## config.mk

```make
export PLATFORM = asap7
export DESIGN_NAME = fou_tdm
export DESIGN_NICKNAME = d
export VERILOG_FILES = /design/src/rtl/fou_pkg.sv /design/src/rtl/fou_tdm_trap_mu.sv /design/src/rtl/fou_tdm.sv
export SDC_FILE = /design/constraint.sdc
export NUM_CORES = 2
export LEC_CHECK = 0
export ABC_AREA = 1
export BUFFER_PORTS_ARGS = -buffer_cell BUFx4_ASAP7_75t_R
export CAP_MARGIN = 0
export CORE_MARGIN = 2.5
export CORE_UTILIZATION = 25
export CORNER = BC
export CTS_CLUSTER_DIAMETER = 15
export DETAILED_ROUTE_END_ITERATION = 16
export PLACE_DENSITY = 0.45
export SLEW_MARGIN = 0
export SYNTH_ARGS = -nofsm -noshare
export SYNTH_HDL_FRONTEND = slang
export SYNTH_SLANG_ARGS = --single-unit
```

## constraint.sdc

```tcl
# times in ps, capacitances in fF
create_clock -name clk -period 3900 [get_ports clk]
set_input_delay 195 -clock clk [delete_from_list [all_inputs] [get_ports clk]]
set_output_delay 195 -clock clk [all_outputs]
set_load 5 [all_outputs]
```

## src/rtl/fou_pkg.sv

```systemverilog
// Shared types and helpers for the interval type-2 fuzzifier.
// Each trapezoid is described by six coefficient words, stored at consecutive addresses.
package fou_pkg;

  typedef enum logic [1:0] {
    S_IDLE = 2'd0,
    S_EVAL = 2'd1,
    S_DONE = 2'd2
  } state_t;

  localparam int F_A  = 0;
  localparam int F_B  = 1;
  localparam int F_C  = 2;
  localparam int F_D  = 3;
  localparam int F_SR = 4;
  localparam int F_SF = 5;
  localparam int WORDS_PER_TRAP = 6;

  // Clamp v to the all-ones value of a w-bit membership grade.
  function automatic logic [63:0] sat(input logic [63:0] v, input int unsigned w);
    logic [63:0] mx;
    mx = (64'd1 << w) - 64'd1;
    return (v > mx) ? mx : v;
  endfunction

endpackage

```

## src/rtl/fou_tdm_trap_mu.sv

```systemverilog
// Combinational trapezoid membership grade for one crisp input.
// The plateau test comes first, so a degenerate A >= B still yields MAX inside [B, C].
module trap_mu
  import fou_pkg::*;
#(
  parameter int W = 8
) (
  input  logic [W-1:0]   x,
  input  logic [W-1:0]   a,
  input  logic [W-1:0]   b,
  input  logic [W-1:0]   c,
  input  logic [W-1:0]   d,
  input  logic [2*W-1:0] sr,
  input  logic [2*W-1:0] sf,
  output logic [W-1:0]   mu
);
  localparam logic [W-1:0] MAX = '1;

  logic [W-1:0]   dx_r, dx_f;
  logic [3*W-1:0] rise, fall;

  // Differences are only consumed on the matching slope, where they cannot underflow.
  assign dx_r = x - a;
  assign dx_f = d - x;
  assign rise = {{(2*W){1'b0}}, dx_r} * {{W{1'b0}}, sr};
  assign fall = {{(2*W){1'b0}}, dx_f} * {{W{1'b0}}, sf};

  always_comb begin
    mu = '0;
    if (x >= b && x <= c)      mu = MAX;
    else if (x <= a || x >= d) mu = '0;
    else if (x < b)            mu = W'(sat(64'(rise >> W), W));
    else                       mu = W'(sat(64'(fall >> W), W));
  end

endmodule

```

## src/rtl/fou_tdm.sv

```systemverilog
// Time-multiplexed fuzzifier: one (input, set) pair per enabled cycle,
// producing upper and lower membership grades of an interval type-2 set.
module fou_tdm
  import fou_pkg::*;
#(
  parameter int W     = 8,
  parameter int N_IN  = 2,
  parameter int N_SET = 3
) (
  input  logic                               clk,
  input  logic                               RESET,
  input  logic                               EN_SCLK,
  input  logic                               start,
  input  logic [N_IN*W-1:0]                  in_data,
  input  logic                               cfg_we,
  input  logic [$clog2(N_IN*N_SET*12)-1:0]   cfg_addr,
  input  logic [2*W-1:0]                     cfg_data,
  output logic                               busy,
  output logic                               out_valid,
  output logic [$clog2(N_IN*N_SET)-1:0]      out_idx,
  output logic [W-1:0]                       out_up,
  output logic [W-1:0]                       out_low,
  output logic                               out_act,
  output logic                               done,
  output logic                               err
);
  localparam int N_TRAP = N_IN * N_SET;
  localparam int N_WORD = N_TRAP * 2 * WORDS_PER_TRAP;
  localparam int AW     = $clog2(N_WORD);
  localparam int IW     = $clog2(N_TRAP);

  state_t                  state, state_nx;
  logic [IW-1:0]           idx, in_sel, set_sel;
  logic [N_IN-1:0][W-1:0]  in_lat;
  logic [2*W-1:0]          coef [N_WORD];
  logic [AW-1:0]           ub, lb;
  logic [W-1:0]            x, mu_up, mu_low;
  logic                    last, wr_ok;

  assign busy  = (state != S_IDLE);
  assign done  = (state == S_DONE);
  assign last  = (idx == IW'(N_TRAP - 1));
  // Extra bit keeps the range check correct when N_WORD is a power of two.
  assign wr_ok = !busy && ({1'b0, cfg_addr} < (AW+1)'(N_WORD));
  assign ub    = AW'(idx) * AW'(2 * WORDS_PER_TRAP);
  assign lb    = ub + AW'(WORDS_PER_TRAP);

  always_comb begin
    x = '0;
    for (int i = 0; i < N_IN; i++)
      if (int'(in_sel) == i) x = in_lat[i];
  end

  trap_mu #(.W(W)) u_up (
    .x (x),
    .a (coef[ub + AW'(F_A)][W-1:0]),
    .b (coef[ub + AW'(F_B)][W-1:0]),
    .c (coef[ub + AW'(F_C)][W-1:0]),
    .d (coef[ub + AW'(F_D)][W-1:0]),
    .sr(coef[ub + AW'(F_SR)]),
    .sf(coef[ub + AW'(F_SF)]),
    .mu(mu_up)
  );

  trap_mu #(.W(W)) u_low (
    .x (x),
    .a (coef[lb + AW'(F_A)][W-1:0]),
    .b (coef[lb + AW'(F_B)][W-1:0]),
    .c (coef[lb + AW'(F_C)][W-1:0]),
    .d (coef[lb + AW'(F_D)][W-1:0]),
    .sr(coef[lb + AW'(F_SR)]),
    .sf(coef[lb + AW'(F_SF)]),
    .mu(mu_low)
  );

  always_ff @(posedge clk or posedge RESET) begin
    if (RESET)        state <= S_IDLE;
    else if (EN_SCLK) state <= state_nx;
  end

  always_comb begin
    state_nx = state;
    case (state)
      S_IDLE:  if (start) state_nx = S_EVAL;
      S_EVAL:  if (last)  state_nx = S_DONE;
      S_DONE:  state_nx = S_IDLE;
      default: state_nx = S_IDLE;
    endcase
  end

  // Configuration writes ignore EN_SCLK; everything else is gated by it.
  always_ff @(posedge clk or posedge RESET) begin
    if (RESET) begin
      idx       <= '0;
      in_sel    <= '0;
      set_sel   <= '0;
      in_lat    <= '0;
      out_valid <= 1'b0;
      out_idx   <= '0;
      out_up    <= '0;
      out_low   <= '0;
      out_act   <= 1'b0;
      err       <= 1'b0;
      for (int i = 0; i < N_WORD; i++) coef[i] <= '0;
    end else begin
      if (cfg_we) begin
        if (wr_ok) coef[cfg_addr] <= cfg_data;
        else       err <= 1'b1;
      end
      if (EN_SCLK) begin
        case (state)
          S_IDLE: begin
            out_valid <= 1'b0;
            if (start) begin
              in_lat  <= in_data;
              idx     <= '0;
              in_sel  <= '0;
              set_sel <= '0;
            end
          end
          S_EVAL: begin
            out_valid <= 1'b1;
            out_idx   <= idx;
            out_up    <= mu_up;
            out_low   <= (mu_low > mu_up) ? mu_up : mu_low;
            out_act   <= (mu_up != '0);
            if (mu_low > mu_up) err <= 1'b1;
            idx <= idx + 1'b1;
            if (int'(set_sel) == N_SET - 1) begin
              set_sel <= '0;
              in_sel  <= in_sel + 1'b1;
            end else begin
              set_sel <= set_sel + 1'b1;
            end
          end
          S_DONE:  out_valid <= 1'b0;
          default: out_valid <= 1'b0;
        endcase
      end
    end
  end

endmodule

```

==> impl.org <==
** Placement
- Placed cell count :: 12,260
- The placed instances occupy a cell area of 1371 um2.
- Buffers placed on the I/O ports in this run total 67.
- At the end of routability-driven placement, the weighted congestion stood at 0.5840.
- Sum of net half-perimeters after detailed placement :: 30,580 um

** Clock tree
- Once the clock tree was built, the resizer swapped 0 gates to a different size.
- Number of buffers inserted to repair setup after CTS :: 0
- Clock latency on the worst-skew pair, taken at its later pin, is 99 ps.
- Counting along the longest clock path gives a buffer depth of 4.
- CTS saw 1,163 sinks.
- After clock tree synthesis, the flow added hold-fix buffers numbering 0.
- TritonCTS built the clock tree.
- The H-tree was split into 3 levels.
- In this run, CTS created clock tree buffers numbering 74.
- Clock tree root driver cell :: BUFx16f
- Clock-pin slew was measured on the worst setup and hold paths at 13 ps.

** STA
- The worst path uses 34.54% of the clock period.
- Between clock sinks in the finished design, the worst skew comes to 10.43 ps.
- Fin. max-slew vios :: 0
- Maximum clock frequency :: 742.4 MHz
- Relative slew slack :: 1.454%
- Shortest period the worst path allows :: 1347 ps
- The hold violation total from the final report is 0.
- Setup repair after global routing missed its margin :: false
- Setup violations remaining at the end of the flow were counted as 0.
- Setup TNS :: 0 ps
- At the pin with the least slew margin, the transition time is 315.3 ps.

** Final layout
- Post-Layout Cell Count :: 12,380
- Once layout is done, the placed cells without fillers occupy 1411 um2.
- The repair_antennas step left the layout with diodes totalling 0.
- At the end of the flow, the number of nets in the layout was 11,890.
- In the final layout, the share of cells above drive strength 1 is 17.17%.
- Relative to the synthesized area, the layout overhead comes to 6.331%.

** Logic synthesis
- Leading cell type by number of instances after synthesis :: INVx1
- For this run, the number of Yosys warnings is 1.
- Sequential cells were found to cover 33.22% of the synthesized design area.
- Sorting the synthesized cells by how often they occur yields 1,625 x INVx1, 1,512 x NOR2x1, 1,375 x AO21x1.
- Ranked by total cell area, the synthesized netlist is headed by DFFASRHQNx1 33%, NOR2x1 10%, AO21x1 9.1%.
- Counting flops with an async set or reset pin after synthesis yields a share of 100.0%.
- After synthesis the netlist holds a flip-flop and latch count of 1,163.
- After synthesis, the largest area contributor takes up 33.22% of total cell area.
- Cells after synthesis :: 10,770
- Mapped cell area :: 1327 um2
- The largest total area in the synthesized netlist belongs to DFFASRHQNx1.
- Leading register cell type out of synthesis :: DFFASRHQNx1
- Dividing the synthesized area by the synthesized cell count gives 0.1233 um2.
- The synthesized netlist contains 47 unique library cells.

** Detailed routing
- Ratio of routed vias to standard cells :: 8.085
- The final route contains 100,100 vias.
- Total wire length :: 45,680 um
- The first detailed-routing pass ran for 4 iterations.
- The count of nets left with antenna violations once routing finished came out at 0.
- DRC violation count after routing :: 0
- In this run, the number of DRC markers left after iteration 0 of detailed routing was 2,161.
- After detailed routing, the average wire length per cell comes to 3.689 um.

** Outcome
- The run finished with clean final reports.

** Worst setup path
- Depth of the worst register-to-register path :: 42
- Of all nets on the critical path, the largest fanout is 51.
- Data on the critical path is required at its endpoint by 3981 ps.
- Endpoint kind of the worst setup timing path :: register
- Critical path's most frequent cell :: OAI21x1
- Setup slack on the worst reg-to-reg path comes out at 2553 ps.
- The slowest stage of the critical path belongs to the cell NAND2x2.
- The critical path is of the register to register type.
- Critical Path Max Stage Delay :: 105 ps
- Worst r2r dst :: out_low[6]$_DFFE_PP0P_
- STA classifies the critical path startpoint as a register.
- In this run the critical register-to-register path is launched from idx[0]$_DFFE_PP0P_.
- Data on the critical path arrives at its endpoint at 1428 ps.

** Die
- Total number of placement rows :: 269
- Overall die width :: 77.86 um
- The die is 77.86 um tall.
- I/O pin total :: 68
- Die footprint :: 6062 um2
- Placeable Area :: 5287 um2
- For this configuration, the core starts out at a cell density of 25.10%.

** Worst hold path
- Depth of the worst hold-timing path :: 1
- The worst hold path begins at out_idx[0]$_DFFE_PP0P_.
- Worst hold-check path type :: register to register
- For hold timing, the worst endpoint is out_idx[0]$_DFFE_PP0P_.

** Global routing
- Summed over all layers, the global routing overflow is 0.
- Entering global routing, the biggest net connects 118 pins.
- Number of global-route vias before repair :: 83,170
- Global routing used 8.735% of the available tracks across all layers.
- Wire length of the first global-routing pass :: 62,210 um

** Flow run
- Max-cap violations in this run came to 0.
cell families (layout without fill, tap and decap cells):
family / Yosys count / count (layout) / share of synthesized area [%]
AO/OA/AOI/OAI: 3355 / 3355 / 26.81
XOR/XNOR: 223 / 223 / 2.696
adder cells (fa/ha/maj): 339 / 339 / 5.115
buffers and inverters: 2391 / 2036 / 9.726
flip-flops: 1163 / 1163 / 33.22
other: 1 / 1163 / 0.003296
AND/OR/NAND/NOR: 3294 / 3294 / 22.43
metrics by stage:
stage | worst slack, ps | hold WS (ps) | util, %
floorplan | 1452 | 38.15 | -
global placement | 2570 | 43.95 | 25.93
detailed placement | 2565 | 44.80 | 25.93
CTS | 2562 | 45.09 | 26.69
global route | 2498 | 46.08 | 26.69
finish | 2553 | 46.02 | 26.69
cell type report:
| cell class | instances | area [um2] |
|---|---|---|
| tie | 1163 | 50.87 |
| tap | 809 | 23.59 |
| inverter | 1641 | 72.33 |
| sequential | 1163 | 440.9 |
| clock buffer | 110 | 37.56 |
| fill | 24720 | 3876 |
| clock inverter | 16 | 2.245 |
| multi-input combinational | 7211 | 757.6 |
| timing repair buffer | 269 | 26.14 |
cell usage in the layout (no fill, tap or decap), types with 18 or more instances in the layout:
master	instances
OAI22x1	73
OR4x1	23
AOI221x1	19
AO21x1	1375
FAx1	321
OA22x2	51
NAND2x1	985
BUFx24	68
OA211x2	71
TIEHIx1	1163
MAJx2	18
NOR2x1	1508
AND3x1	92
BUFx3	177
AOI211x1	26
AO32x1	37
AND2x2	486
OR2x2	30
OA21x2	639
NAND3x1	55
AO22x1	163
DFFASRHQNx1	1163
BUFx4	67
AOI22x1	48
NOR2x2	18
AO221x1	106
OAI21x1	396
INVx1	1607
INVx2	30
XOR2x2	183
AOI21x1	349
BUFx6f	24
NOR3x1	32
AND4x1	20
XNOR2x2	39
state kept, by name, indices dropped and copies added, names as in the netlist:
name       count
out_idx        3
in_lat        16
in_sel         3
state          2
idx            3
set_sel        3
out_act        1
err            1
out_low        8
coef        1114
out_up         8
out_valid      1
metal layers:
layer / track usage (%) / vias to the layer above / part of all wire, % / routed length (um)
M3: 18.29 / 5037 / 50 / 22620
M2: 20.92 / 60650 / 40 / 18420
M1: - / 34130 / - / -
M5: 0.8972 / 2 / 1.5 / 665
M7: 0 / - / 0.0088 / 4
M4: 2.079 / 289 / 8.7 / 3965
M6: 0 / 2 / 0 / 0
critical path: cells and delay by family, from the launching register on:
family	cells	cell delay, ps
simple gates	16	417
flops	1	81
xor+xnor	1	67
fa+ha+maj	5	245
buf+inv	8	219
compound gates	12	226
worst max-delay path by stage:
stage                             startpoint                      to
after floorplan                        RESET     coef[0]$_DFFE_PP0P_
after global placement    idx[0]$_DFFE_PP0P_  out_low[6]$_DFFE_PP0P_
after detailed placement  idx[0]$_DFFE_PP0P_  out_low[0]$_DFFE_PP0P_
after CTS                 idx[0]$_DFFE_PP0P_  out_low[0]$_DFFE_PP0P_
after global routing      idx[0]$_DFFE_PP0P_  out_low[0]$_DFFE_PP0P_
final                     idx[0]$_DFFE_PP0P_  out_low[6]$_DFFE_PP0P_
Power is not shown: default switching activity piles up to over one toggle a cycle in this logic, so the estimate is an artifact.
